--- src/rtl/tdc_hist_stat.sv ---
// Windowed sum/min/max accumulator for the TDC Hamming-weight stream.
// Discards DISCARD flush samples after start, accumulates a window and holds the result.
module tdc_hist_stat #(
    parameter int unsigned N       = 64,
    parameter int unsigned HW_W    = $clog2(N) + 1,
    parameter int unsigned CNT_W   = 8,
    parameter int unsigned DISCARD = 2,
    parameter int unsigned SUM_W   = HW_W + CNT_W
) (
    input  logic               clk_capture,
    input  logic               rst,
    input  logic               en,
    input  logic [HW_W-1:0]    hw_in,
    input  logic               start,
    input  logic [CNT_W-1:0]   n_samples,
    output logic               busy,
    output logic               res_valid,
    input  logic               res_ready,
    output logic [SUM_W-1:0]   res_sum,
    output logic [HW_W-1:0]    res_min,
    output logic [HW_W-1:0]    res_max,
    output logic [CNT_W:0]     res_cnt,
    output logic               res_oor
);

    localparam int unsigned FL_W = (DISCARD > 0) ? $clog2(DISCARD + 1) : 1;

    localparam logic [1:0] ST_IDLE  = 2'd0;
    localparam logic [1:0] ST_FLUSH = 2'd1;
    localparam logic [1:0] ST_ACCUM = 2'd2;
    localparam logic [1:0] ST_HOLD  = 2'd3;

    logic [1:0]       state_q, state_d;
    logic [FL_W-1:0]  flush_q, flush_d;
    logic [CNT_W:0]   len_q, len_d;
    logic [CNT_W:0]   cnt_q, cnt_d;
    logic [SUM_W-1:0] sum_q, sum_d;
    logic [HW_W-1:0]  min_q, min_d;
    logic [HW_W-1:0]  max_q, max_d;
    logic             oor_q, oor_d;

    logic [SUM_W-1:0] res_sum_q, res_sum_d;
    logic [HW_W-1:0]  res_min_q, res_min_d;
    logic [HW_W-1:0]  res_max_q, res_max_d;
    logic [CNT_W:0]   res_cnt_q, res_cnt_d;
    logic             res_oor_q, res_oor_d;

    logic [SUM_W-1:0] sum_nx;
    logic [CNT_W:0]   cnt_nx;
    logic [HW_W-1:0]  min_nx;
    logic [HW_W-1:0]  max_nx;
    logic             oor_nx;

    always_comb begin
        state_d   = state_q;
        flush_d   = flush_q;
        len_d     = len_q;
        cnt_d     = cnt_q;
        sum_d     = sum_q;
        min_d     = min_q;
        max_d     = max_q;
        oor_d     = oor_q;
        res_sum_d = res_sum_q;
        res_min_d = res_min_q;
        res_max_d = res_max_q;
        res_cnt_d = res_cnt_q;
        res_oor_d = res_oor_q;

        // First sample of a window seeds min/max regardless of their cleared value.
        sum_nx = sum_q + SUM_W'(hw_in);
        cnt_nx = cnt_q + (CNT_W+1)'(1);
        min_nx = (cnt_q == '0 || hw_in < min_q) ? hw_in : min_q;
        max_nx = (cnt_q == '0 || hw_in > max_q) ? hw_in : max_q;
        oor_nx = oor_q | (hw_in > HW_W'(N));

        case (state_q)
            ST_IDLE: begin
                if (start) begin
                    len_d   = (n_samples == '0) ? {1'b1, {CNT_W{1'b0}}} : {1'b0, n_samples};
                    cnt_d   = '0;
                    sum_d   = '0;
                    min_d   = '0;
                    max_d   = '0;
                    oor_d   = 1'b0;
                    flush_d = FL_W'(DISCARD);
                    state_d = (DISCARD == 0) ? ST_ACCUM : ST_FLUSH;
                end
            end
            ST_FLUSH: begin
                if (en) begin
                    flush_d = flush_q - FL_W'(1);
                    if (flush_q == FL_W'(1)) begin
                        state_d = ST_ACCUM;
                    end
                end
            end
            ST_ACCUM: begin
                if (en) begin
                    sum_d = sum_nx;
                    cnt_d = cnt_nx;
                    min_d = min_nx;
                    max_d = max_nx;
                    oor_d = oor_nx;
                    if (cnt_nx == len_q) begin
                        res_sum_d = sum_nx;
                        res_min_d = min_nx;
                        res_max_d = max_nx;
                        res_cnt_d = cnt_nx;
                        res_oor_d = oor_nx;
                        state_d   = ST_HOLD;
                    end
                end
            end
            ST_HOLD: begin
                if (res_ready) begin
                    state_d = ST_IDLE;
                end
            end
            default: state_d = ST_IDLE;
        endcase
    end

    always_ff @(posedge clk_capture) begin
        if (rst) begin
            state_q   <= ST_IDLE;
            flush_q   <= '0;
            len_q     <= '0;
            cnt_q     <= '0;
            sum_q     <= '0;
            min_q     <= '0;
            max_q     <= '0;
            oor_q     <= 1'b0;
            res_sum_q <= '0;
            res_min_q <= '0;
            res_max_q <= '0;
            res_cnt_q <= '0;
            res_oor_q <= 1'b0;
        end else begin
            state_q   <= state_d;
            flush_q   <= flush_d;
            len_q     <= len_d;
            cnt_q     <= cnt_d;
            sum_q     <= sum_d;
            min_q     <= min_d;
            max_q     <= max_d;
            oor_q     <= oor_d;
            res_sum_q <= res_sum_d;
            res_min_q <= res_min_d;
            res_max_q <= res_max_d;
            res_cnt_q <= res_cnt_d;
            res_oor_q <= res_oor_d;
        end
    end

    assign busy      = (state_q == ST_FLUSH) || (state_q == ST_ACCUM);
    assign res_valid = (state_q == ST_HOLD);
    assign res_sum   = res_sum_q;
    assign res_min   = res_min_q;
    assign res_max   = res_max_q;
    assign res_cnt   = res_cnt_q;
    assign res_oor   = res_oor_q;

endmodule

--- config.mk ---
export PLATFORM = asap7
export DESIGN_NAME = tdc_hist_stat
export DESIGN_NICKNAME = d
export VERILOG_FILES = /design/src/rtl/tdc_hist_stat.sv
export SDC_FILE = /design/constraint.sdc
export NUM_CORES = 1
export LEC_CHECK = 0
export ABC_AREA = 0
export CAP_MARGIN = 20
export CORE_AREA = 1.5 1.5 17 18.7
export CORNER = BC
export DETAILED_ROUTE_END_ITERATION = 6
export DIE_AREA = 0 0 18.5 20.2
export DONT_BUFFER_PORTS = 1
export GPL_TIMING_DRIVEN = 0
export MAX_ROUTING_LAYER = M5
export PLACE_DENSITY = 0.47
export SLEW_MARGIN = 20
export SYNTH_ARGS = -nofsm -noshare
export SYNTH_HDL_FRONTEND = slang
export SYNTH_SLANG_ARGS = --single-unit
--- constraint.sdc ---
# times in ps, capacitances in fF
create_clock -name clk_capture -period 920 [get_ports clk_capture]
set_clock_uncertainty 15 [all_clocks]
set_input_delay 138 -clock clk_capture [delete_from_list [all_inputs] [get_ports clk_capture]]
set_output_delay 138 -clock clk_capture [all_outputs]
set_load 5 [all_outputs]
* Word-level counts from Yosys, hierarchy flattened *
Index checks and enable logic that the tools add are counted.
W data, S select, Z words.

word-level totals
  bits in registers = 91
  bits of input ports = 20
  output and inout bits = 41
  word-level logic and storage cells = 71

operators by class
  $add $sub $neg = 3
  $lt $le $gt $ge = 3
  equal/unequal tests = 11
  multiplexer cells = 27
  bitwise logic cells = 1
  reductions and logical operators = 13

operator list
  kind                   number
  $mux W7                5
  $mux W15               2
  $pmux W15 S2           1
  $pmux W7 S2            2
  $mux W9                3
  $pmux W9 S2            1
  $mux W2                8
  $add A15 B7 Y15        1
  $ne A2 B2 Y1 const B   5
  $add A9 B1 Y9 const B  1
  $eq A9 B9 Y1           1
  $logic_not A9 Y1       1
  $reduce_and A3 Y1      3
  $logic_not A8 Y1       1
  $pmux W2 S4            1
  $gt A7 B7 Y1           1
  $gt A7 B7 Y1 const B   1
  $lt A7 B7 Y1           1
  $reduce_and A6 Y1      1
  $eq A2 B1 Y1 const B   2
  $eq A2 B2 Y1 const B   2
  $pmux W2 S2            1
  $reduce_bool A2 Y1     2
  $logic_or A1 B1 Y1     3
  other kinds (7)        8

* Depth between registers and ports, before layout *
Gate-level depths: netlist of the first run.

  depth in word-level cells = 5
  depth in mapped cells = 11
  depth with buffers taken out = 10

* Least setup slack after synthesis of the first run *
Ideal clock, no wire load.

  path type = in2reg
  start point = in hw_in[1]
  end point = reg res_sum_q[13], in the netlist res_sum[13]
  library setup time = 15.2 ps
  arrival = 316.4 ps
  required time = 889.8 ps
  path slack = 573.4 ps
  stages = 9
  path buffers = 2
  cell sequence = BUFx2 > INVx1 > OA211x2 > OR3x1 > OAI21x1 > BUFx2 > NAND2x1 > XNOR2x2 > OA211x2

between the ends
  cells in the longest elaborated chain, start to end = 1

RTL lines
  item                  line  source
  start, declared       13    input logic [HW_W-1:0] hw_in,
  $add A15 B7 Y15       70    sum_nx = sum_q + SUM_W'(hw_in);
  end signal, assigned  147   res_sum_q <= res_sum_d;
  end, declared         42    logic [SUM_W-1:0] res_sum_q, res_sum_d;

No other way between the ends.
A chain may end at the register's enable or synchronous reset.

* Worst setup path in the final report of the first run *
  start point = reg cnt_q[2]
  end point = reg res_sum_q[0], in the netlist res_sum[0]

between the ends
  cells in the longest elaborated chain, start to end = 3

RTL lines
  item                         line  source
  start, declared              36    logic [CNT_W:0] cnt_q, cnt_d;
  start signal, assigned       142   cnt_q <= cnt_d;
  $add A9 B1 Y9                71    cnt_nx = cnt_q + (CNT_W+1)'(1);
  $eq A9 B9 Y1                 104   if (cnt_nx == len_q) begin
  $reduce_and A3 Y1 (no line)  n/a

No other way between the ends.

==> results of run 1 <==
==> worst max-delay path, stage by stage, from the launching register on <==
cell      delay (ps)
DFFHQNx1          57
OR5x1             37
BUFx3             19
OR4x1             26
OA211x2           25
OR5x1             42
OR3x1             26
BUFx6f            16
BUFx12f           16
OR3x1             24
AOI21x1           10
==> cells in the final DEF, fill, tap and decap left out, types with 3 or more instances in the layout <==
cell | netlist | routed
AO22x1 | 8 | 8
OAI21x1 | 7 | 7
AOI21x1 | 22 | 22
BUFx4 | 0 | 9
OA22x2 | 4 | 4
INVx1 | 78 | 78
OAI22x1 | 7 | 7
INVx3 | 0 | 3
AND4x1 | 5 | 5
NAND2x1 | 49 | 49
OR3x1 | 29 | 29
OA21x2 | 19 | 19
OR4x1 | 8 | 8
NOR3x1 | 3 | 3
AO21x1 | 40 | 40
AO31x2 | 4 | 4
OR2x2 | 11 | 11
AND3x1 | 18 | 18
OA211x2 | 40 | 40
BUFx3 | 4 | 4
XOR2x2 | 8 | 8
NOR2x1 | 24 | 24
AND2x2 | 26 | 26
DFFHQNx1 | 91 | 91
AOI211x1 | 18 | 18
BUFx2 | 34 | 35
XNOR2x2 | 18 | 18
AO32x1 | 11 | 11
MAJx2 | 4 | 4
==> layer usage <==
layer	vias to the layer above	part of all wire (%)	track usage (%)
M7	-	0	-
M6	0	0	-
M5	0	3.3	1.71
M4	53	7.1	1.90
M3	297	46	11.9
M2	3029	43	14.7
M1	2128	-	-
==> power by group through the flow <==
| stage | logic [mW] | registers [mW] | clock network [mW] |
|---|---|---|---|
| after floorplan | 0.0439 | 0.162 | 0 |
| after detailed placement | 0.0507 | 0.163 | 0 |
| after global placement | 0.0505 | 0.163 | 0 |
| final | 0.0506 | 0.156 | 0.113 |
| after CTS | 0.0509 | 0.157 | 0.115 |
| after global routing | 0.0530 | 0.157 | 0.119 |
==> final cells by class <==
cell class	count	share of cell area (%)
plain buffers	42	4.19
well taps	126	4.40
clock buffers	12	2.24
inverters	78	4.09
clock inverters	4	0.384
multi-input cells	397	52.9
flip-flops and latches	91	31.8
==> how the worst max path moves through the flow <==
stage,slack [ps],from,endpoint
2_1_floorplan,573,hw_in[1],res_sum[13]
3_3_place_gp,553,hw_in[1],res_sum[13]
3_5_place_dp,552,hw_in[0],res_sum[13]
4_1_cts,588,cnt_q[2],res_sum[0]
5_1_grt,580,cnt_q[2],res_sum[0]
6_report,588,cnt_q[2],res_sum[0]
==> registers in the layout (all words and copies together), names as in the netlist, 7 cells and up <==
register / count
res_sum: 15
sum_q: 15
cnt_q: 9
len_q: 9
res_cnt: 9
max_q: 7
min_q: 7
res_max: 7
res_min: 7
==> kinds of logic after synthesis <==
| family | share of synthesized area (%) |
|---|---|
| AOI/OAI and AO/OA | 30.2 |
| xor gates and xnor gates | 5.37 |
| adders and majority gates | 0.940 |
| buffers and inverters | 8.91 |
| DFF | 34.2 |
| and+or+nand+nor | 20.3 |
==> through the flow <==
stage	power, mW	util (%)
CTS	0.322	31.8
global placement	0.213	30.9
global route	0.328	31.8
detailed placement	0.213	30.9
finish	0.320	31.8
floorplan	0.206	-
==> impl_metrics.tcl, run 1 <==
set metrics [dict create \
    first_iter_violations 118 \
    start_kind "flip-flop" \
    postCtsResizedCells 0 \
    drtPass1Iterations 4 \
    drt-vias-per-instance 7.34 \
    vias_in_the_first_global_route 5015 \
    drt-wirelength-per-cell_um 2.58 \
    placement.setup.worst_slack_ps 552 \
    timing.rr.end "res_sum[0]" \
    final_layout_size_suffix_gt1_share_pct 31.9 \
    hp-class "reg -> reg" \
    cts_root_buf "BUFx4" \
    post_dp_hpwl_um 1460 \
    finish.cell_count_without_fillers 750 \
    area.sequential_um2 26.5 \
    wl_m2_um 841 \
    hold_slack_ps 25.4 \
    sw_frac_of_total_pct 27.9 \
    antennaDiodeCount 0 \
    grt_start_max_net_pins 16 \
    port-buffer-count 0 \
    r2r_start "cnt_q[2]" \
    fp-row-count 63 \
    boundaryPins 61 \
    synth_top_flop_cell "DFFHQNx1" \
    leakagePower_nw 52.5 \
    grt.overflow.total 0 \
    cts_hold_repair.buffers 0 \
    grt_first_pass_wirelength_um 2880 \
    synth_most_common_cell "DFFHQNx1" \
    rsz_0062_raised_after_global_routing "false" \
    yosysUniqueCellTypes 38 \
    syn-mean-instance-area_um2 0.128 \
    die-height_um 20.2 \
    num_vias 5507 \
    flow.area_growth_from_synthesis_pct 7.56 \
    ir_drop_mv 1.10 \
    hold_depth 1 \
    report.final.hold_viol_count 0 \
    power.share.sequential_pct 48.9 \
    critical_path_required_ps 944 \
    crit_fanout 10 \
    grt_use_total_pct 8.06 \
    synth_top_cells_by_area "DFFHQNx1 (34%), OA211x2 (6.0%), NAND2x1 (5.5%)" \
    leading_cell_types_by_count_after_synthesis "DFFHQNx1 (91), INVx1 (78), NAND2x1 (49)" \
    slew_headroom_pct 81.8 \
    cp-end-kind "flip-flop" \
    yosysWarningCount 1 \
    dpl.cell_count 734 \
    fp.dieArea_um2 374 \
    cts.sink_count 91 \
    gp_congestion 0.602 \
    finalSetupViolCount 0 \
    initial_core_utilization_pct 29.5 \
    maxSlewViolCount 0 \
    clock_latency_ps 51 \
    proportion_of_netlist_area_held_by_the_largest_area_contributor_pct 34.2 \
    max_cap_viol_count 0 \
    async_reset_ff_share_pct 0 \
    postSynthCellCount 608 \
    nFillCells 1223 \
    clk_path_buf_depth 2 \
    timing.reg2reg.worst_path_depth 10 \
    cts-htree-levels 3 \
    power.share.clock_pct 35.2 \
    syn_nets 629 \
    totalNegativeSetupSlack_ps 0 \
    wl_m4_um 138 \
    synth_largest_area_cell "DFFHQNx1" \
    drcViolationCount 0 \
    routed-wl-m3_um 893 \
    worst-setup-path-type "reg -> reg" \
    multi_input_gate_area_um2 44.1 \
    internal_power_mw 0.231 \
    crit_arrival_ps 355 \
    whs_endpoint "res_max[0]" \
    ys_seq_area_share_pct 34.2 \
    numCtsBuffers 9 \
    finalCriticalPeriod_ps 332 \
    reg2reg_slack_ps 588 \
    place_area_um2 81.3 \
    fmax_mhz 3020 \
    die_w_um 18.5 \
    tightestPinTransition_ps 58.2 \
    power_density_nw_per_um2 3830 \
    holdCritStartpoint "res_max[0]" \
    core_area_um2 263 \
    synth.ff_latch_count 91 \
    post_cts.repair.setup_buffers 0 \
    fin_area_um2 83.4 \
    cts_tree "built" \
    finish.net_count 640 \
    status "finished clean" \
    syn_area_um2 77.6 \
    wl_um 1940 \
    final.period_utilization_pct 36.0 \
    cts.clk_slew.worst_paths_ps 23 \
    net-switching-power_mw 0.0891 \
    setup_slack_ps 588 \
    pwr-share-comb_pct 15.8 \
    antenna_violating_nets_post_route 0 \
]
No activity file was read; power rests on OpenSTA's default activity.
==> inputs of run 2 (changes only) <==
--- a/config.mk
+++ b/config.mk
@@ -14,7 +14,7 @@
 export DONT_BUFFER_PORTS = 1
 export GPL_TIMING_DRIVEN = 0
 export MAX_ROUTING_LAYER = M5
-export PLACE_DENSITY = 0.47
+export PLACE_DENSITY = 0.48
 export SLEW_MARGIN = 20
 export SYNTH_ARGS = -nofsm -noshare
 export SYNTH_HDL_FRONTEND = slang
==> constraint.sdc (replaced) <==
# times in ps, capacitances in fF
create_clock -name clk_capture -period 295 [get_ports clk_capture]
set_clock_uncertainty 15 [all_clocks]
set_input_delay 44.25 -clock clk_capture [delete_from_list [all_inputs] [get_ports clk_capture]]
set_output_delay 44.25 -clock clk_capture [all_outputs]
set_load 5 [all_outputs]
==> impl_metrics.tcl, run 2 (synthesis gave the netlist of run 1 again) <==
set metrics [dict create \
    cts_tree "built" \
    timing.reg2reg.worst_path_depth 10 \
    tightestPinTransition_ps 58.4 \
    cts_root_buf "BUFx4" \
    start_kind "flip-flop" \
    worst-setup-path-type "reg -> reg" \
    place_area_um2 81.3 \
    clock_latency_ps 50 \
    drcViolationCount 0 \
    gp_congestion 0.583 \
    vias_in_the_first_global_route 5138 \
    fp.dieArea_um2 374 \
    drt-wirelength-per-cell_um 2.57 \
    dpl.cell_count 734 \
    max_cap_viol_count 0 \
    antenna_violating_nets_post_route 0 \
    leakagePower_nw 55.2 \
    crit_arrival_ps 321 \
    slew_headroom_pct 81.7 \
    post_dp_hpwl_um 1460 \
    pwr-share-comb_pct 16.2 \
    fp-row-count 63 \
    boundaryPins 61 \
    rsz_0062_raised_after_global_routing "true" \
    crit_fanout 10 \
    num_vias 5578 \
    grt_start_max_net_pins 15 \
    die-height_um 20.2 \
    timing.rr.end "res_sum[8]" \
    drtPass1Iterations 3 \
    net-switching-power_mw 0.272 \
    grt.overflow.total 0 \
    first_iter_violations 87 \
    holdCritStartpoint "n_samples[7]" \
    power.share.sequential_pct 47.7 \
    status "finished clean" \
    finish.cell_count_without_fillers 775 \
    reg2reg_slack_ps 2 \
    final_layout_size_suffix_gt1_share_pct 34.8 \
    cp-end-kind "flip-flop" \
    fmax_mhz 3410 \
    mostFrequentLayoutCells "DFFHQNx1 (89), INVx1 (78), NAND2x1 (49)" \
    totalNegativeSetupSlack_ps 0 \
    port-buffer-count 0 \
    cts.clk_slew.worst_paths_ps 21 \
    finalSetupViolCount 0 \
    grt_use_total_pct 8.32 \
    internal_power_mw 0.750 \
    cts-htree-levels 3 \
    finalCriticalPeriod_ps 293 \
    r2r_start "cnt_q[2]" \
    clk_path_buf_depth 2 \
    hold_depth 2 \
    critical_path_required_ps 322 \
    postLayoutCoreUtil_pct 32.7 \
    core_area_um2 263 \
    wl_um 1990 \
    grt_first_pass_wirelength_um 2970 \
    drt-vias-per-instance 7.20 \
    totalPowerFinal_mw 1.02 \
    hp-class "in -> reg" \
    initial_core_utilization_pct 29.5 \
    maxSlewViolCount 0 \
    finish.net_count 665 \
    final.period_utilization_pct 99.4 \
    power_density_nw_per_um2 11900 \
    final_common_cell "DFFHQNx1" \
    sw_frac_of_total_pct 26.6 \
    cts.sink_count 91 \
    whs_endpoint "len_q[7]" \
    antennaDiodeCount 0 \
    die_w_um 18.5 \
    report.final.hold_viol_count 0 \
    ir_drop_mv 3.90 \
    power.share.clock_pct 36.0 \
    numCtsBuffers 9 \
    flow.area_growth_from_synthesis_pct 10.6 \
    fin_area_um2 85.8 \
]
run 2: how the worst max path moves through the flow:
stage / start / end
after floorplan: cnt_q[4] / res_sum[0]
after global placement: cnt_q[2] / res_sum[8]
after detailed placement: cnt_q[2] / res_sum[8]
after CTS: cnt_q[1] / res_sum[0]
after global routing: cnt_q[2] / res_sum[8]
final: cnt_q[2] / res_sum[8]
run 2: critical path: stages (launching register included):
cell      delay, ps
DFFHQNx2         45
OR5x1            33
BUFx3            17
OR4x1            22
OA211x2          27
OR5x1            31
BUFx3            18
NOR3x1           19
BUFx6f           21
AND3x1           20
OA21x2           16
run 2: cell type report:
cell class                 count  area (um2)
timing repair buffer          27        2.22
buffer                        40        3.46
sequential                    91        26.6
multi-input combinational    397        44.1
fill                        1246         177
clock inverter                 1      0.0729
inverter                      78        3.41
clock buffer                  15        2.25
tap                          126        3.67
run 2: power groups by stage:
stage	combinational (mW)	clock (mW)	sequential [mW]
after CTS	0.164	0.375	0.488
after global placement	0.157	0	0.507
after global routing	0.173	0.387	0.489
after detailed placement	0.158	0	0.507
final	0.166	0.368	0.488
after floorplan	0.137	0	0.506
run 2: metrics by stage:
stage	setup slack (ps)	hold slack, ps
2_1_floorplan	-3.63	24.0
3_3_place_gp	-27.5	25.4
3_5_place_dp	-29.0	25.2
4_1_cts	-14.8	0.936
5_1_grt	-5.08	0.653
6_report	1.81	3.12
run 2: repair_timing:
action | 4_1_cts | 5_1_grt
hold buffers | 13 | 3
setup buffers | 7 | 3
setup endpoints to repair | 39 | 38
endpoints found under the hold margin | 7 | 3
resized for setup | 4 | 5
cloned | 1 | 0
pin swaps | 6 | 5
run 2: per-layer routing:
metal	GRT usage (%)	wire length, um	vias to the layer above
M7	-	0	-
M6	-	0	0
M5	1.61	53	0
M4	1.76	133	48
M3	12.6	944	250
M2	15.1	860	3101
M1	-	-	2179
==> inputs of run 3 (changes only) <==
--- a/config.mk
+++ b/config.mk
@@ -15,6 +15,7 @@
 export GPL_TIMING_DRIVEN = 0
 export MAX_ROUTING_LAYER = M5
 export PLACE_DENSITY = 0.48
+export SETUP_SLACK_MARGIN = 50.0
 export SLEW_MARGIN = 20
 export SYNTH_ARGS = -nofsm -noshare
 export SYNTH_HDL_FRONTEND = slang
==> impl_metrics.tcl, run 3 (synthesis gave the netlist of run 1 again) <==
set metrics [dict create \
    fin_area_um2 88.3 \
    grt.overflow.total 0 \
    postLayoutCoreUtil_pct 33.6 \
    cts_root_buf "BUFx4" \
    rsz_0062_raised_after_global_routing "true" \
    final.period_utilization_pct 102 \
    grt_first_pass_wirelength_um 2950 \
    flow.area_growth_from_synthesis_pct 13.8 \
    wl_um 2020 \
    drt-vias-per-instance 7.30 \
    grt_start_max_net_pins 16 \
    timing.reg2reg.worst_path_depth 12 \
    port-buffer-count 0 \
    gp_congestion 0.571 \
    wl_m2_um 855 \
    cts.clk_slew.worst_paths_ps 22 \
    wl_m4_um 130 \
    slew_headroom_pct 81.6 \
    antenna_violating_nets_post_route 0 \
    final_common_cell "DFFHQNx1" \
    max_cap_viol_count 0 \
    maxSlewViolCount 0 \
    status "finished, violations left" \
    drcViolationCount 0 \
    hp-class "in -> reg" \
    totalNegativeSetupSlack_ps -40.8 \
    crit_fanout 6 \
    boundaryPins 61 \
    first_iter_violations 74 \
    die_w_um 18.5 \
    final_layout_size_suffix_gt1_share_pct 37.5 \
    report.final.hold_viol_count 0 \
    drtPass1Iterations 4 \
    antennaDiodeCount 0 \
    numCtsBuffers 9 \
    leakagePower_nw 59.4 \
    grt_use_total_pct 8.26 \
    mostFrequentLayoutCells "DFFHQNx1 (89), INVx1 (77), BUFx2 (46)" \
    fp.dieArea_um2 374 \
    post_dp_hpwl_um 1470 \
    worst-setup-path-type "reg -> reg" \
    violations "negative setup slack" \
    finish.net_count 677 \
    power_density_nw_per_um2 11600 \
    clock_latency_ps 52 \
    clk_path_buf_depth 2 \
    routed-wl-m3_um 967 \
    finalSetupViolCount 16 \
    cts-htree-levels 3 \
    cts_tree "built" \
    drt-wirelength-per-cell_um 2.57 \
    cp-end-kind "flip-flop" \
    die-height_um 20.2 \
    vias_in_the_first_global_route 5149 \
    critical_path_required_ps 333 \
    initial_core_utilization_pct 29.5 \
    tightestPinTransition_ps 58.7 \
    place_area_um2 81.5 \
    finalCriticalPeriod_ps 301 \
    ir_drop_mv 2.74 \
    crit_arrival_ps 339 \
    hold_depth 3 \
    fp-row-count 63 \
    core_area_um2 263 \
    setup_slack_ps -5.63 \
    num_vias 5743 \
    totalPowerFinal_mw 1.02 \
    start_kind "flip-flop" \
    reg2reg_slack_ps -6 \
    fmax_mhz 3330 \
    cts.sink_count 91 \
]
[run 3: area by class of cell]
class / instances / area [um2]
plain buffers: 42 / 4.04
clock buffers: 13 / 2.03
clock inverters: 3 / 0.262
fillers: 1241 / 174
inverters: 78 / 3.43
multi-input cells: 397 / 44.8
flip-flops and latches: 91 / 26.6
well taps: 126 / 3.67
repair buffers: 37 / 3.53
[run 3: report_power, final]
| group | internal, mW | total (mW) | leakage [nW] | switching [mW] |
|---|---|---|---|---|
| sequential | 0.479 | 0.488 | 15.1 | 0.00938 |
| clock | 0.186 | 0.365 | 1.97 | 0.179 |
| combinational | 0.0733 | 0.170 | 42.4 | 0.0971 |
| total | 0.738 | 1.02 | 59.4 | 0.285 |
[run 3: worst paths after layout]
kind                    from          to
hold / removal         start  state_q[1]
setup reg to reg    cnt_q[1]  res_cnt[3]
hold reg to reg   res_max[0]  res_max[0]
setup / recovery    cnt_q[1]  res_cnt[3]
[run 3: per-stage QoR]
stage | hold slack, ps | std cells | setup slack [ps]
final | 4.92 | 787 | -5.63
after global routing | 3.24 | 787 | -11.9
after CTS | 0.341 | 778 | -9.45
after detailed placement | 25.4 | 734 | -26.0
after global placement | 25.4 | 734 | -26.2
after floorplan | 24.0 | 608 | -3.49
[run 3: what timing repair did]
item	in CTS	in global routing
endpoints found under the setup margin	62	55
hold buffers	14	3
resized for setup	22	12
endpoints found under the hold margin	8	3
pin swaps	8	5
setup buffers	11	4
gates cloned	3	2
[run 3: worst max-delay path, stage by stage, from the launching register on]
cell	delay (ps)
DFFHQNx1	40
BUFx6f	15
OR5x1	28
BUFx3	17
OR4x1	23
OA211x2	27
OR5x1	31
BUFx3	19
NOR3x2	18
BUFx3	19
BUFx6f	15
NAND2x1	6
OA211x2	25
[run 3: metal layers]
layer / vias to the layer above / part of all wire, % / GRT usage (%)
M1: 2201 / - / -
M2: 3254 / 42 / 14.7
M3: 236 / 48 / 12.6
M4: 52 / 6.4 / 1.87
M5: 0 / 3.3 / 1.78
M6: 0 / 0 / -
M7: - / 0 / -
